===== config.mk =====
export PLATFORM = ihp-sg13g2
export DESIGN_NAME = branch_fetch_ctrl
export DESIGN_NICKNAME = d
export VERILOG_FILES = /design/src/rtl/branch_fetch_ctrl_pkg.sv /design/src/rtl/branch_fetch_ctrl_target_adder.sv /design/src/rtl/branch_fetch_ctrl.sv
export SDC_FILE = /design/constraint.sdc
export NUM_CORES = 1
export LEC_CHECK = 0
export ABC_AREA = 1
export ABC_CLOCK_PERIOD_IN_PS = 1380
export BUFFER_PORTS_ARGS = -buffer_cell sg13g2_buf_2
export CAP_MARGIN = 5
export CORE_UTILIZATION = 48
export CTS_BUF_LIST = sg13g2_buf_8
export CTS_CLUSTER_SIZE = 4
export DETAILED_ROUTE_END_ITERATION = 10
export PLACE_DENSITY_LB_ADDON = 0.2
export SYNTH_ARGS = -nofsm -noshare
export SYNTH_HDL_FRONTEND = slang
export SYNTH_SLANG_ARGS = --single-unit

===== constraint.sdc =====
create_clock -name clk -period 1.38 [get_ports clk]
set_input_delay 0.138 -clock clk [delete_from_list [all_inputs] [get_ports clk]]
set_output_delay 0.138 -clock clk [all_outputs]
set_load 0.005 [all_outputs]

===== src/rtl/branch_fetch_ctrl_pkg.sv =====
// Shared definitions for the branch fetch controller: field positions,
// address widths, FSM state codes and the branch target computation.
package branch_fetch_ctrl_pkg;

    localparam int ADDR_W   = 8;   // PC / instruction address width
    localparam int INSTR_W  = 20;  // instruction word width
    localparam int BR_BIT   = 14;  // instruction bit marking a branch
    localparam int OFFSET_W = 8;   // signed branch offset lives in instr[OFFSET_W-1:0]
    localparam int RS_HI    = 19;  // RS field upper bit
    localparam int RS_LO    = 15;  // RS field lower bit

    typedef logic [1:0] state_t;

    localparam state_t FETCH   = 2'd0;
    localparam state_t RESOLVE = 2'd1;
    localparam state_t FLUSH   = 2'd2;

    // Next PC of a taken branch: pc + 1 + sign-extended offset, wrapping mod 2^ADDR_W.
    function automatic logic [ADDR_W-1:0] calc_target(
        input logic [ADDR_W-1:0]   pc,
        input logic [OFFSET_W-1:0] offset
    );
        return pc + ADDR_W'(1) + ADDR_W'(signed'(offset));
    endfunction

endpackage


===== src/rtl/branch_fetch_ctrl_target_adder.sv =====
// branch_target_adder: combinational taken-branch target, pc + 1 + sext(offset),
// wrapping modulo 2^ADDR_W.
module branch_target_adder
    import branch_fetch_ctrl_pkg::*;
(
    input  logic [ADDR_W-1:0]   pc,
    input  logic [OFFSET_W-1:0] offset,
    output logic [ADDR_W-1:0]   target
);

    assign target = calc_target(pc, offset);

endmodule


===== src/rtl/branch_fetch_ctrl.sv =====
// branch_fetch_ctrl: fetch-side initiator for the branch compare unit.
// Fetches from a combinational ROM, resolves branches in one RESOLVE cycle
// using the compare unit's combinational taken bit, then redirects and
// flushes for FLUSH_CYC cycles or falls through.
// Optional feature macro: BR_STATS_EN adds saturating taken/not-taken counters.
module branch_fetch_ctrl
    import branch_fetch_ctrl_pkg::*;
#(
    parameter int FLUSH_CYC = 2
) (
    input  logic                clk,
    input  logic                rst_n,
    input  logic                stall_in,
    output logic [ADDR_W-1:0]   imem_addr,
    input  logic [INSTR_W-1:0]  imem_rdata,
    output logic [INSTR_W-1:0]  br_opc_out,
    output logic [4:0]          br_rs_out,
    input  logic                br_taken_in,
    output logic [INSTR_W-1:0]  instr_out,
    output logic                instr_valid,
    output logic                flush,
    output logic [ADDR_W-1:0]   pc_out
`ifdef BR_STATS_EN
    ,
    output logic [15:0]         taken_cnt,
    output logic [15:0]         nottaken_cnt
`endif
);

    logic [ADDR_W-1:0]  pc;
    logic [INSTR_W-1:0] ir;
    state_t             state;
    logic [7:0]         flush_cnt;
    logic [ADDR_W-1:0]  br_target;

    branch_target_adder u_target (
        .pc     (pc),
        .offset (ir[OFFSET_W-1:0]),
        .target (br_target)
    );

    assign imem_addr  = pc;
    assign pc_out     = pc;
    assign instr_out  = ir;
    assign br_opc_out = ir;
    assign br_rs_out  = ir[RS_HI:RS_LO];

    // Fetch / resolve / flush sequencing; a stall freezes every register.
    // NOTE: sequential state uses non-blocking (<=) so all registers update
    // together from pre-edge values; blocking here would create ordering races.
    always_ff @(posedge clk) begin
        if (!rst_n) begin
            pc          <= '0;
            ir          <= '0;
            state       <= FETCH;
            instr_valid <= 1'b0;
            flush       <= 1'b0;
            flush_cnt   <= '0;
        end else if (!stall_in) begin
            case (state)
                FETCH: begin
                    ir          <= imem_rdata;
                    instr_valid <= 1'b1;
                    if (imem_rdata[BR_BIT]) begin
                        state <= RESOLVE;
                    end else begin
                        pc <= pc + ADDR_W'(1);
                    end
                end
                RESOLVE: begin
                    instr_valid <= 1'b0;
                    if (br_taken_in) begin
                        pc <= br_target;
                        if (FLUSH_CYC == 0) begin
                            state <= FETCH;
                        end else begin
                            flush     <= 1'b1;
                            flush_cnt <= 8'(FLUSH_CYC - 1);
                            state     <= FLUSH;
                        end
                    end else begin
                        pc    <= pc + ADDR_W'(1);
                        state <= FETCH;
                    end
                end
                FLUSH: begin
                    instr_valid <= 1'b0;
                    if (flush_cnt == 8'd0) begin
                        flush <= 1'b0;
                        state <= FETCH;
                    end else begin
                        flush_cnt <= flush_cnt - 8'd1;
                    end
                end
                default: begin
                    state <= FETCH;
                end
            endcase
        end
    end

`ifdef BR_STATS_EN
    // Saturating per-outcome branch counters, advanced on unstalled RESOLVE cycles.
    always_ff @(posedge clk) begin
        if (!rst_n) begin
            taken_cnt    <= '0;
            nottaken_cnt <= '0;
        end else if (!stall_in && state == RESOLVE) begin
            if (br_taken_in) begin
                if (taken_cnt != 16'hFFFF) taken_cnt <= taken_cnt + 16'd1;
            end else begin
                if (nottaken_cnt != 16'hFFFF) nottaken_cnt <= nottaken_cnt + 16'd1;
            end
        end
    end
`endif

endmodule


# Word-level counts from Yosys, hierarchy flattened
# Cells that the tools add are included.
# totals
register_bits,40
latchBits,0
ram_bits,0
romBits,0
output_inout_bits,63
elab_cells,43
mem_count,0
# classes
add_sub_neg,3
n_mul,0
div_mod_pow,0
order_cmp,0
eq_ne,7
shifts,0
muxes,14
bitwise_logic,1
reduce_logical,12
# ops
cell,count
8-bit two-way mux,4
8-bit case mux with 2 select lines,2
2-bit inequality test (second input constant),5
8-bit by 1-bit adder with 8-bit output (second input constant),1
8-bit adder,1
8-bit zero test,1
4-bit AND reduction,2
8-bit by 1-bit subtractor with 8-bit output (second input constant),1
2-bit two-way mux,3
2-bit case mux with 3 select lines,1
3-bit AND reduction,2
2-bit nonzero test,3
1-bit case mux with 2 select lines,2
2-bit AND reduction,2
2-bit by 1-bit == test with 1-bit output (second input constant),1
2-bit == test (second input constant),1
2-bit zero test,1
1-bit two-way mux,2
2-bit OR reduction,1
1-bit NOT,1

# Logic depth before layout (Yosys ltp)
# Gate-level depths: netlist (run 1).
# depth
ltp_word,4
mapped_depth,19

# By module
# Synthesis (run 1) repeated with hierarchy kept, for this count alone.
# hier_totals
cells_unflattened,318
hier_area_um2,4300.1
# modules_own_cells
module,n_inst,cells_each,area_per_inst_um2,seq_area_each_um2
branch_fetch_ctrl,1,281,3886.4,1959.6
branch_target_adder,1,37,413.7,0.0

# Worst setup path after synthesis (run 1)
# No wires, ideal clock.
# synth_timing
path_type,reg-to-reg
start,"register pc[0], in the netlist imem_addr[0]"
end,"register pc[7], in the netlist imem_addr[7]"
arrival_ns,1.367
setup_slack_ns,-0.105
path_stages_with_launch,17
period_less_slack_ns,1.485
cell_sequence,dfrbpq_1 > nand3_1 > nor2_2 > xnor2_1 > xor2_1 > nand2_1 > nand2_2 > nand2_2 > nand2_2 > nand2_2 > nand2_2 > nand2_2 > nand2_2 > nand2_2 > nand2b_2 > nor2b_2 > nor2b_2
# synth_between
elab_chain_cells,4
word_cells_on_any_way,5
cone_classes,add/sub: 2; mux: 3
# synth_rtl
element,line_no,text
"start, declared",branch_fetch_ctrl.sv:30,logic [ADDR_W-1:0] pc;
"start signal, assigned",branch_fetch_ctrl.sv:67,pc <= pc + ADDR_W'(1);
"start signal, assigned",branch_fetch_ctrl.sv:73,pc <= br_target;
"start signal, assigned",branch_fetch_ctrl.sv:82,pc <= pc + ADDR_W'(1);
8-bit by 1-bit adder with 8-bit output (*),"branch_fetch_ctrl_pkg.sv:23, branch_fetch_ctrl.sv:67, branch_fetch_ctrl.sv:82",
8-bit adder,branch_fetch_ctrl_pkg.sv:23,return pc + ADDR_W'(1) + ADDR_W'(signed'(offset));
8-bit two-way mux,branch_fetch_ctrl.sv:72,if (br_taken_in) begin
8-bit case mux with 2 select lines (*),branch_fetch_ctrl.sv:60,case (state)
# Every way passes the cells marked *; elsewhere a longest branch is shown, timed or not. The select of a mux whose other input is x is not followed.
# A chain may end at the register's enable or synchronous reset.

# Final worst setup path (run 1)
# Ends and elaborated chain as after synthesis.

==> impl_metrics.csv, run 1 <==
group,metric,value,unit
finish,n_antenna_cell,0,
drt,dr.pass1.iters,4,
status,violations,"setup timing",
critical_path,setup.worst_path.start_class,"flop",
critical_path,worstReg2RegStart,"imem_addr[0]",
clocking,post_cts_hold_buffer_count,0,
clocking,clkSlewWorstSetupHoldPaths,0.03,ns
drt,wire_per_inst,19.9,um
sta,min_setup_slack_post_route,-0.148,ns
finish,post_synthesis_to_final_layout_area_growth,38.5,%
clocking,cts.path.max_buffers,2,
clocking,cts.sinks,40,
place,gp_routability_congestion,0.509,
pwr,report.power.total,2850,uW
finish,multiInputGateArea,1750,um2
worst_hold_path,min_from,"imem_rdata[15]",
job,maximum_capacitance_violations,0,
critical_path,cpMostUsedCell,"sg13g2_nand2_2",
drt,initialDrtViolationCount,109,
critical_path,path_cells,"buf_1 -> xnor2_1 -> nand2_2 -> a21oi_2 -> o21ai_1 -> nand2_1 -> nand2_2 -> nand2_2 -> nand2_2 -> nand2_2 -> nand2_2 -> nand2_2 -> nand3_1 -> nand2_2 -> nand3_1 -> nand2_1 -> nor2b_2 -> nor2b_2",
drt,ant_nets,0,
pwr,power.density_cell_area,490,nW/um2
die,tap_cells,0,
sta,period_minus_slack,1.53,ns
critical_path,critical_path.endpoint_type,"flop",
yosys,synthCells,302,
worst_hold_path,timing.hold.worst.class,"input pin to flop",
critical_path,critPathSlowestCell,"sg13g2_dfrbpq_2",
die,rows,24,
finish,register_area,1970,um2
sta,hold_ws,0.128,ns
finish,final_net_count,493,
yosys,ys_seq_elements,40,
yosys,post_synth_main_area_contributors,"sg13g2_dfrbpq_1 (47%), sg13g2_a21oi_1 (8.6%), sg13g2_buf_1 (6.9%)",
critical_path,path_class,"flop to flop",
yosys,syn_area_cell,13.9,um2
clocking,clock_tree_from_tritoncts,"done",
sta,timing.final.setup_violations,4,
sta,tns,-0.275,ns
place,dpl-instance-area,5380,um2
finish,final_util,68.9,%
yosys,synth_cell_type_count,25,
critical_path,worstPathArrival,1.58,ns
sta,skew,0.00391,ns
die,core_region_area,8450,um2
critical_path,cp_data_required_time,1.44,ns
die,dieHeight,129,um
die,initial_core_util,49.8,%
clocking,cts_buffers,9,
pwr,p_leak,0.193,uW
global_routing,grt_pass1_wl,14.2,mm
yosys,synth_area_leader_cell,"sg13g2_dfrbpq_1",
status,outcome,"finished, violations left",
die,top_level_ports,87,
place,portBuffers,86,
sta,slew_violations,0,
global_routing,grt_start_max_net_pins,9,
finish,stdcell_area,5820,um2
clocking,clk-insertion-delay-late,0.17,ns
die,floorplan.die_area,16500,um2
sta,timing_worst_slew_pin_value,0.209,ns
sta,grt_setup_unrepaired,"true",
sta,hold_viol_final,0,
critical_path,critical_path_peak_fanout,5,
yosys,syn_area,4200,um2
finish,post_route_cells_drive_above_1_share,30.4,%
global_routing,grt.total_usage,7.84,%
clocking,cts-htree-levels,3,
die,die_w,129,um
drt,via_per_inst,4.83,
yosys,synth_seq_area_share,46.6,%
drt,detail_route.drc_violations,0,
sta,slew_limit_headroom,91.7,%
yosys,synth-warning-count,1,
place,half_perimeter_wire_length_after_detailed_placement,7.31,mm
global_routing,initial_antenna_violation_count,0,
clocking,clk_root_buffer_cell,"sg13g2_buf_8",
drt,wl,9.43,mm
pwr,irDropWorstVdd,10.6,mV
global_routing,grt-ovfl-total,0,
finish,num-fill-cells,455,
sta,max_fanout_violation_count,0,
global_routing,grt_pass1_vias,2253,
drt,vias,2283,
critical_path,peak_per_stage_delay_on_the_critical_path,0.19,ns
yosys,synth_top_area_share,46.6,%
sta,post_route_fraction_of_the_period_consumed_by_the_critical_path,111,%
sta,timing.fmax,655,MHz
critical_path,worstSetupStartpoint,"imem_addr[0]",
==> flip-flops by register name, summed over array words and instances, names as in the netlist <==
register	flops
br_opc_out	20
instr_valid	1
state	2
imem_addr	8
flush	1
flush_cnt	8
==> kinds of logic (layout without fill, tap and decap cells) <==
group	after synthesis	count (layout)	synth area share [%]
AOI/OAI and AO/OA	81	81	18.3
DFF	40	40	46.6
other	1	40	0.173
xor gates and xnor gates	15	15	5.18
buffers and inverters	83	215	12.6
and+or+nand+nor	82	82	17.1
==> synthesized netlist by cell type (all sizes together) <==
cell    number
a21o         5
a21oi       41
a221oi       2
a22oi        1
and3         1
buf         41
dfrbpq      40
inv         42
nand2       42
nand2b       3
nand3        8
nor2        21
nor2b        2
nor3         5
o21ai       32
tiehi        1
xnor2       10
xor2         5
==> cell type report <==
| class | instances | share of cell area (%) |
|---|---|---|
| Multi-Input combinational cell | 178 | 30.1 |
| Sequential cell | 40 | 33.8 |
| Tie cell | 40 | 4.98 |
| Clock buffer | 9 | 3.64 |
| Inverter | 42 | 4.11 |
| Timing Repair Buffer | 158 | 22.8 |
| Clock inverter | 6 | 0.561 |
==> power breakdown <==
group	internal (uW)	total [uW]	switching (uW)
sequential	1650	1680	36.6
clock	492	812	320
combinational	170	358	188
==> worst max-delay path: cells and delay by family (launching register included) <==
kind,cells,cell delay [ns]
XOR/XNOR,1,0.17
buffers and inverters,1,0.08
flip-flops,1,0.19
AO/OA/AOI/OAI,2,0.18
AND/OR/NAND/NOR,14,0.79
==> final timing paths <==
path,cells past startpoint,slack (ns),endpoint
worst max-delay path,18,-0.15,imem_addr[7]
worst min-delay path,3,0.13,br_opc_out[15]
worst max register to register,18,-0.15,imem_addr[7]
worst min register to register,2,0.28,flush_cnt[7]
==> layer usage <==
layer / vias to the layer above / wire [um] / global-route usage, %
Metal1: 1271 / - / -
Metal2: 969 / 5570 / 22.1
Metal3: 43 / 3570 / 10.7
Metal4: 0 / 280 / 0
Metal5: - / 0 / 0
==> through the flow <==
| stage | setup WS, ns | std cells |
|---|---|---|
| 4_1_cts | -0.106 | 461 |
| 6_report | -0.148 | 473 |
| 2_1_floorplan | -0.0862 | 341 |
| 3_3_place_gp | -0.0549 | 442 |
| 3_5_place_dp | -0.127 | 442 |
| 5_1_grt | -0.254 | 473 |
==> layout by cell type (no fill, tap or decap) <==
cell	n
sg13g2_a21oi_2	3
sg13g2_a221oi_1	2
sg13g2_o21ai_1	32
sg13g2_nor3_1	1
sg13g2_nand3_1	8
sg13g2_tiehi	40
sg13g2_nand2_1	27
sg13g2_buf_2	92
sg13g2_a21oi_1	38
sg13g2_inv_2	6
sg13g2_nor2_2	6
sg13g2_xor2_1	5
sg13g2_and3_1	1
sg13g2_nand2_2	15
sg13g2_xnor2_1	10
sg13g2_nor2_1	15
sg13g2_a21o_1	5
sg13g2_a22oi_1	1
sg13g2_dfrbpq_1	35
sg13g2_buf_8	10
sg13g2_inv_1	42
sg13g2_nor3_2	4
sg13g2_nor2b_2	2
sg13g2_dfrbpq_2	5
sg13g2_nand2b_1	2
sg13g2_nand2b_2	1
sg13g2_buf_1	65
==> timing repair <==
action | 4_1_cts | 5_1_grt
pin swaps | 8 | 22
resized for setup | 1 | 22
setup buffers | 4 | 13
endpoints found under the setup margin | 11 | 14
Note: power is estimated with default switching activity, not from simulation.
==> run 2: changes to the inputs <==
--- a/config.mk
+++ b/config.mk
@@ -9,6 +9,7 @@
 export ABC_CLOCK_PERIOD_IN_PS = 1380
 export BUFFER_PORTS_ARGS = -buffer_cell sg13g2_buf_2
 export CAP_MARGIN = 5
+export CORE_MARGIN = 25
 export CORE_UTILIZATION = 48
 export CTS_BUF_LIST = sg13g2_buf_8
 export CTS_CLUSTER_SIZE = 4
@@ -16,4 +17,5 @@
 export PLACE_DENSITY_LB_ADDON = 0.2
 export SYNTH_ARGS = -nofsm -noshare
 export SYNTH_HDL_FRONTEND = slang
+export SYNTH_HIERARCHICAL = 1
 export SYNTH_SLANG_ARGS = --single-unit
==> run 2 against run 1 <==
Effect of this change:
- the flow now finishes without violations
- routed wire length fell by 3.6%
- clock-buffer cell count did not move
- first-iteration DRC count is 2.8% higher
- fmax up 20%
- synthesized area is 2.3% higher
- via count down 5.4%
- sequential power about the same
- total power fell by 1.4%
- clock skew is 0.0021 ns lower
- clock power fell by 5.7%
- cell area fell by 4.3%
- critical path type unchanged
- largest power group unchanged
- highest routed layer unchanged
==> impl_metrics.csv, run 2 <==
group,metric,value,unit
status,outcome,"finished, final reports clean",
critical_path,worstReg2RegStart,"br_opc_out[1]",
drt,initialDrtViolationCount,112,
clocking,clock_tree_from_tritoncts,"done",
yosys,ys.flop_type,"sg13g2_dfrbpq_1",
clocking,clk_root_buffer_cell,"sg13g2_buf_8",
finish,largest_register_ff_count,20,
drt,wl,9.09,mm
pwr,power.density_cell_area,504,nW/um2
drt,via_per_inst,4.84,
critical_path,critical_path_peak_fanout,5,
die,initial_core_util,50.4,%
global_routing,grt_pass1_wl,13.8,mm
critical_path,critical_path.endpoint_type,"flop",
drt,detail_route.drc_violations,0,
drt,wire_per_inst,20.4,um
die,floorplan.die_area,20900,um2
die,rows,24,
sta,skew,0.00177,ns
drt,vias,2160,
global_routing,grt-ovfl-total,0,
place,portBuffers,86,
die,die_w,145,um
sta,max_fanout_violation_count,0,
pwr,p_leak,0.214,uW
yosys,synth_top_area_share,45.6,%
yosys,synthCells,318,
clocking,clk-insertion-delay-late,0.17,ns
finish,most_common_cell_after_layout_fill_and_taps_aside,"sg13g2_buf_2",
clocking,cts.sinks,40,
yosys,syn_area,4300,um2
sta,timing_worst_slew_pin_value,0.174,ns
finish,final_util,65.3,%
yosys,synth_area_leader_cell,"sg13g2_dfrbpq_1",
critical_path,cp_data_required_time,1.42,ns
yosys,post_synth_main_area_contributors,"sg13g2_dfrbpq_1 (46%), sg13g2_a21oi_1 (7.6%), sg13g2_buf_1 (6.9%)",
critical_path,path_class,"flop to flop",
clocking,cts_buffers,9,
finish,num-fill-cells,458,
sta,timing.fmax,783,MHz
place,gp_routability_congestion,0.548,
die,top_level_ports,87,
yosys,synth_cell_type_count,23,
finish,n_antenna_cell,0,
yosys,synth_seq_area_share,45.6,%
sta,period_minus_slack,1.28,ns
sta,tns,0,ns
global_routing,grt_pass1_vias,2208,
yosys,yosys-top-cells-count,"sg13g2_buf_1 (41), sg13g2_inv_1 (41), sg13g2_dfrbpq_1 (40), sg13g2_a21oi_1 (36), sg13g2_nand2_1 (36)",
drt,dr.pass1.iters,4,
sta,slew_violations,0,
critical_path,setup.worst_path.start_class,"flop",
global_routing,initial_antenna_violation_count,0,
sta,timing.final.setup_violations,0,
clocking,post_cts_hold_buffer_count,0,
global_routing,grt_start_max_net_pins,9,
yosys,synth-warning-count,4,
pwr,irDropWorstVdd,5.42,mV
die,dieHeight,145,um
drt,ant_nets,0,
finish,post_synthesis_to_final_layout_area_growth,29.6,%
clocking,clkSlewWorstSetupHoldPaths,0.03,ns
die,core_region_area,8530,um2
place,half_perimeter_wire_length_after_detailed_placement,7.46,mm
sta,hold_viol_final,0,
finish,final_net_count,472,
finish,post_route_cells_drive_above_1_share,28.3,%
sta,post_route_fraction_of_the_period_consumed_by_the_critical_path,92.6,%
critical_path,worstPathArrival,1.32,ns
yosys,ys_seq_elements,40,
die,tap_cells,0,
finish,layout.cells.most_common_list,"sg13g2_buf_2 (86), sg13g2_inv_1 (41), sg13g2_tiehi (40)",
worst_hold_path,min_from,"imem_rdata[17]",
clocking,cts-htree-levels,3,
job,maximum_capacitance_violations,0,
sta,slew_limit_headroom,93.1,%
global_routing,grt.total_usage,5.86,%
worst_hold_path,timing.hold.worst.class,"input pin to flop",
yosys,syn_area_cell,13.5,um2
critical_path,worstSetupStartpoint,"br_opc_out[1]",
clocking,cts.path.max_buffers,2,
-- run 2: per-stage QoR --
step	cells	total power, uW	worst slack [ns]	instance area [um2]	hold WS, ns
global route	446	2930	-0.0262	5570	0.116
finish	446	2810	0.103	5570	0.130
detailed placement	427	2050	0.0108	5260	0.302
global placement	427	2040	0.0689	5260	0.298
floorplan	357	1900	0.102	4580	0.237
CTS	437	2830	0.0174	5480	0.119
-- run 2: path summary, 6_finish.rpt --
path	slack [ns]	cells past startpoint	to
worst max-delay path	0.10	17	imem_addr[7]
worst min-delay path	0.13	3	br_opc_out[17]
worst max register to register	0.10	17	imem_addr[7]
worst min register to register	0.31	2	flush_cnt[3]
-- run 2: kinds of logic after synthesis --
family                    share of synthesized area [%]
and+or+nand+nor                                    21.2
buffers and inverters                              12.4
AOI/OAI and AO/OA                                  15.6
DFF                                                45.6
xor gates and xnor gates                           5.06
other                                             0.169
-- run 2: area by class of cell --
class / instances / area [um2] / area share [%]
sequential: 40 / 1970 / 35.3
clock buffer: 9 / 212 / 3.81
multi-input combinational: 194 / 1820 / 32.6
tie: 40 / 290 / 5.21
inverter: 42 / 234 / 4.20
timing repair buffer: 121 / 1050 / 18.8
-- run 2: critical path: stages (launching register included) --
cell	delay, ns
sg13g2_dfrbpq_2	0.20
sg13g2_nor2_2	0.04
sg13g2_o21ai_1	0.10
sg13g2_nand2_1	0.09
sg13g2_nand2_2	0.05
sg13g2_nand2_2	0.05
sg13g2_nand2_2	0.04
sg13g2_nand2_2	0.05
sg13g2_nand2_2	0.05
sg13g2_nand2_2	0.05
sg13g2_nand2_2	0.05
sg13g2_nand2_2	0.06
sg13g2_nand2_2	0.04
sg13g2_nand2_2	0.05
sg13g2_nand2_2	0.03
sg13g2_a21o_1	0.11
sg13g2_a21oi_2	0.04
sg13g2_nor3_2	0.07
-- run 2: what timing repair did --
action | in CTS | in global routing
endpoints found under the setup margin | 1 | 3
resized for setup | 0 | 8
pin swaps | 1 | 9
setup buffers | 1 | 9
hold endpoints to repair | 0 | 0
-- run 2: report_power, final --
| part | switching (uW) | internal [uW] | total (uW) |
|---|---|---|---|
| clock | 288 | 478 | 766 |
| sequential | 37.6 | 1660 | 1690 |
| combinational | 189 | 164 | 353 |
-- run 2: metal layers --
metal	vias to the layer above	wire length (um)	GRT usage (%)
Metal1	1233	-	-
Metal2	899	4900	14.1
Metal3	28	4050	9.67
Metal4	0	152	0.150
Metal5	-	0	0
==> run 3: changes to the inputs <==
--- a/config.mk
+++ b/config.mk
@@ -6,7 +6,7 @@
 export NUM_CORES = 1
 export LEC_CHECK = 0
 export ABC_AREA = 1
-export ABC_CLOCK_PERIOD_IN_PS = 1380
+export ABC_CLOCK_PERIOD_IN_PS = 1050
 export BUFFER_PORTS_ARGS = -buffer_cell sg13g2_buf_2
 export CAP_MARGIN = 5
 export CORE_MARGIN = 25
@@ -14,7 +14,8 @@
 export CTS_BUF_LIST = sg13g2_buf_8
 export CTS_CLUSTER_SIZE = 4
 export DETAILED_ROUTE_END_ITERATION = 10
-export PLACE_DENSITY_LB_ADDON = 0.2
+export MAX_ROUTING_LAYER = Metal4
+export PLACE_DENSITY_LB_ADDON = 0.08
 export SYNTH_ARGS = -nofsm -noshare
 export SYNTH_HDL_FRONTEND = slang
 export SYNTH_HIERARCHICAL = 1
==> constraint.sdc (replaced) <==
create_clock -name clk -period 1.05 [get_ports clk]
set_input_delay 0.105 -clock clk [delete_from_list [all_inputs] [get_ports clk]]
set_output_delay 0.105 -clock clk [all_outputs]
set_load 0.005 [all_outputs]
==> run 3 against run 2 <==
Effect of this change:
- largest cell class unchanged
- cell count increased by 9.0%
- critical endpoint unchanged
- worst setup slack got worse by 0.31 ns
- via count increased by 5.2%
- the run now ends with setup timing unresolved
==> impl_metrics.csv, run 3 (synthesis gave the netlist of run 2 again) <==
group,metric,value,unit
drt,wl,9.67,mm
job,maximum_capacitance_violations,0,
drt,via_per_inst,4.67,
sta,max_fanout_violation_count,0,
place,gp_routability_congestion,0.683,
global_routing,grt_pass1_vias,2340,
clocking,clk-insertion-delay-late,0.17,ns
status,violations,"setup timing",
finish,final_net_count,506,
place,dpl-instance-area,5630,um2
die,die_w,145,um
drt,vias,2272,
pwr,power.density_cell_area,634,nW/um2
finish,n_antenna_cell,0,
global_routing,grt_pass1_wl,15.1,mm
pwr,irDropWorstVdd,10.6,mV
sta,post_route_fraction_of_the_period_consumed_by_the_critical_path,120,%
critical_path,setup.worst_path.start_class,"flop",
drt,wire_per_inst,19.9,um
finish,largest_register_ff_count,20,
sta,min_setup_slack_post_route,-0.206,ns
clocking,cts.sinks,40,
clocking,clock_tree_from_tritoncts,"done",
die,rows,24,
global_routing,grt.total_usage,8.82,%
worst_hold_path,timing.hold.worst.class,"input pin to flop",
die,dieHeight,145,um
sta,timing.fmax,796,MHz
critical_path,critical_path.endpoint_type,"flop",
place,portBuffers,86,
status,outcome,"finished, violations left",
drt,dr.pass1.iters,5,
finish,post_synthesis_to_final_layout_area_growth,39.8,%
finish,num-fill-cells,434,
drt,initialDrtViolationCount,118,
finish,multiInputGateArea,1900,um2
critical_path,path_class,"flop to flop",
sta,period_minus_slack,1.26,ns
global_routing,grt_start_max_net_pins,9,
clocking,cts-htree-levels,3,
clocking,cts.path.max_buffers,2,
sta,skew,0.00366,ns
pwr,report.power.total,3810,uW
global_routing,grt-ovfl-total,0,
die,initial_core_util,50.4,%
finish,layoutNonFillerInstCount,486,
critical_path,critical_path_peak_fanout,3,
critical_path,cp_data_required_time,1.10,ns
critical_path,worstPathArrival,1.30,ns
pwr,p_leak,0.196,uW
finish,layout.cells.most_common_list,"sg13g2_buf_2 (94), sg13g2_buf_1 (56), sg13g2_inv_1 (44)",
sta,grt_setup_unrepaired,"true",
drt,ant_nets,0,
sta,slew_violations,0,
sta,slew_limit_headroom,93.0,%
finish,most_common_cell_after_layout_fill_and_taps_aside,"sg13g2_buf_2",
clocking,clkSlewWorstSetupHoldPaths,0.03,ns
clocking,cts_buffers,9,
die,top_level_ports,87,
sta,timing.final.setup_violations,12,
die,core_region_area,8530,um2
sta,hold_viol_final,0,
die,tap_cells,0,
finish,register_area,1970,um2
die,floorplan.die_area,20900,um2
finish,post_route_cells_drive_above_1_share,33.5,%
finish,final_util,70.4,%
finish,stdcell_area,6010,um2
clocking,clk_root_buffer_cell,"sg13g2_buf_8",
sta,timing_worst_slew_pin_value,0.175,ns
place,placed_cells,466,
place,half_perimeter_wire_length_after_detailed_placement,7.80,mm
drt,detail_route.drc_violations,0,
global_routing,initial_antenna_violation_count,0,
==> run 3: final cells by class <==
cell class,instances,area share (%)
sequential,40,32.8
multi-input combinational,194,31.5
timing repair buffer,155,22.8
tie,40,4.83
inverter,42,3.98
clock buffer,9,3.53
clock inverter,6,0.543
==> run 3: metal layers <==
metal	up-vias	part of all wire (%)	track usage, %	wire (um)
Metal4	0	2.0	0.0642	194
Metal2	928	57	17.2	5550
Metal5	-	0	-	0
Metal1	1307	-	-	-
Metal3	37	41	9.15	3920
==> run 3: worst max-delay path, cell delays in order, from the launching register on <==
cell             delay (ns)
sg13g2_dfrbpq_2        0.19
sg13g2_nor2_2          0.04
sg13g2_o21ai_1         0.13
sg13g2_nand2_2         0.08
sg13g2_nand2_2         0.05
sg13g2_nand2_2         0.05
sg13g2_nand2_2         0.04
sg13g2_nand2_2         0.05
sg13g2_nand2_2         0.04
sg13g2_nand2_2         0.05
sg13g2_nand2_2         0.04
sg13g2_nand2_2         0.06
sg13g2_nand2_2         0.04
sg13g2_nand2_2         0.05
sg13g2_nand2_2         0.03
sg13g2_a21o_1          0.11
sg13g2_a21oi_2         0.03
sg13g2_nor3_2          0.06
==> run 3: final timing paths <==
path,end,start,depth (start not counted),slack [ns]
worst max-delay path,imem_addr[7],br_opc_out[1],17,-0.21
worst min-delay path,br_opc_out[19],imem_rdata[19],3,0.1
worst max register to register,imem_addr[7],br_opc_out[1],17,-0.21
worst min register to register,br_opc_out[14],br_opc_out[14],2,0.31
==> run 3: what timing repair did <==
action	in CTS	in global routing
hold buffers	0	0
cloned	0	0
endpoints found under the setup margin	12	23
setup buffers	12	2
resized for setup	1	26
pin swaps	7	13
==> run 3: through the flow <==
step	setup slack (ns)	hold slack [ns]	TNS [ns]
after floorplan	-0.170	0.204	-1.03
after global placement	-0.148	0.269	-0.356
after detailed placement	-0.210	0.271	-0.800
after CTS	-0.200	0.0860	-0.943
after global routing	-0.288	0.0833	-2.37
final	-0.206	0.0961	-0.959
==> run 3: where the power goes <==
part           internal (uW)  total [uW]  switching [uW]
registers               2180        2220            41.0
clock network            646        1060             410
logic                    258         539             281
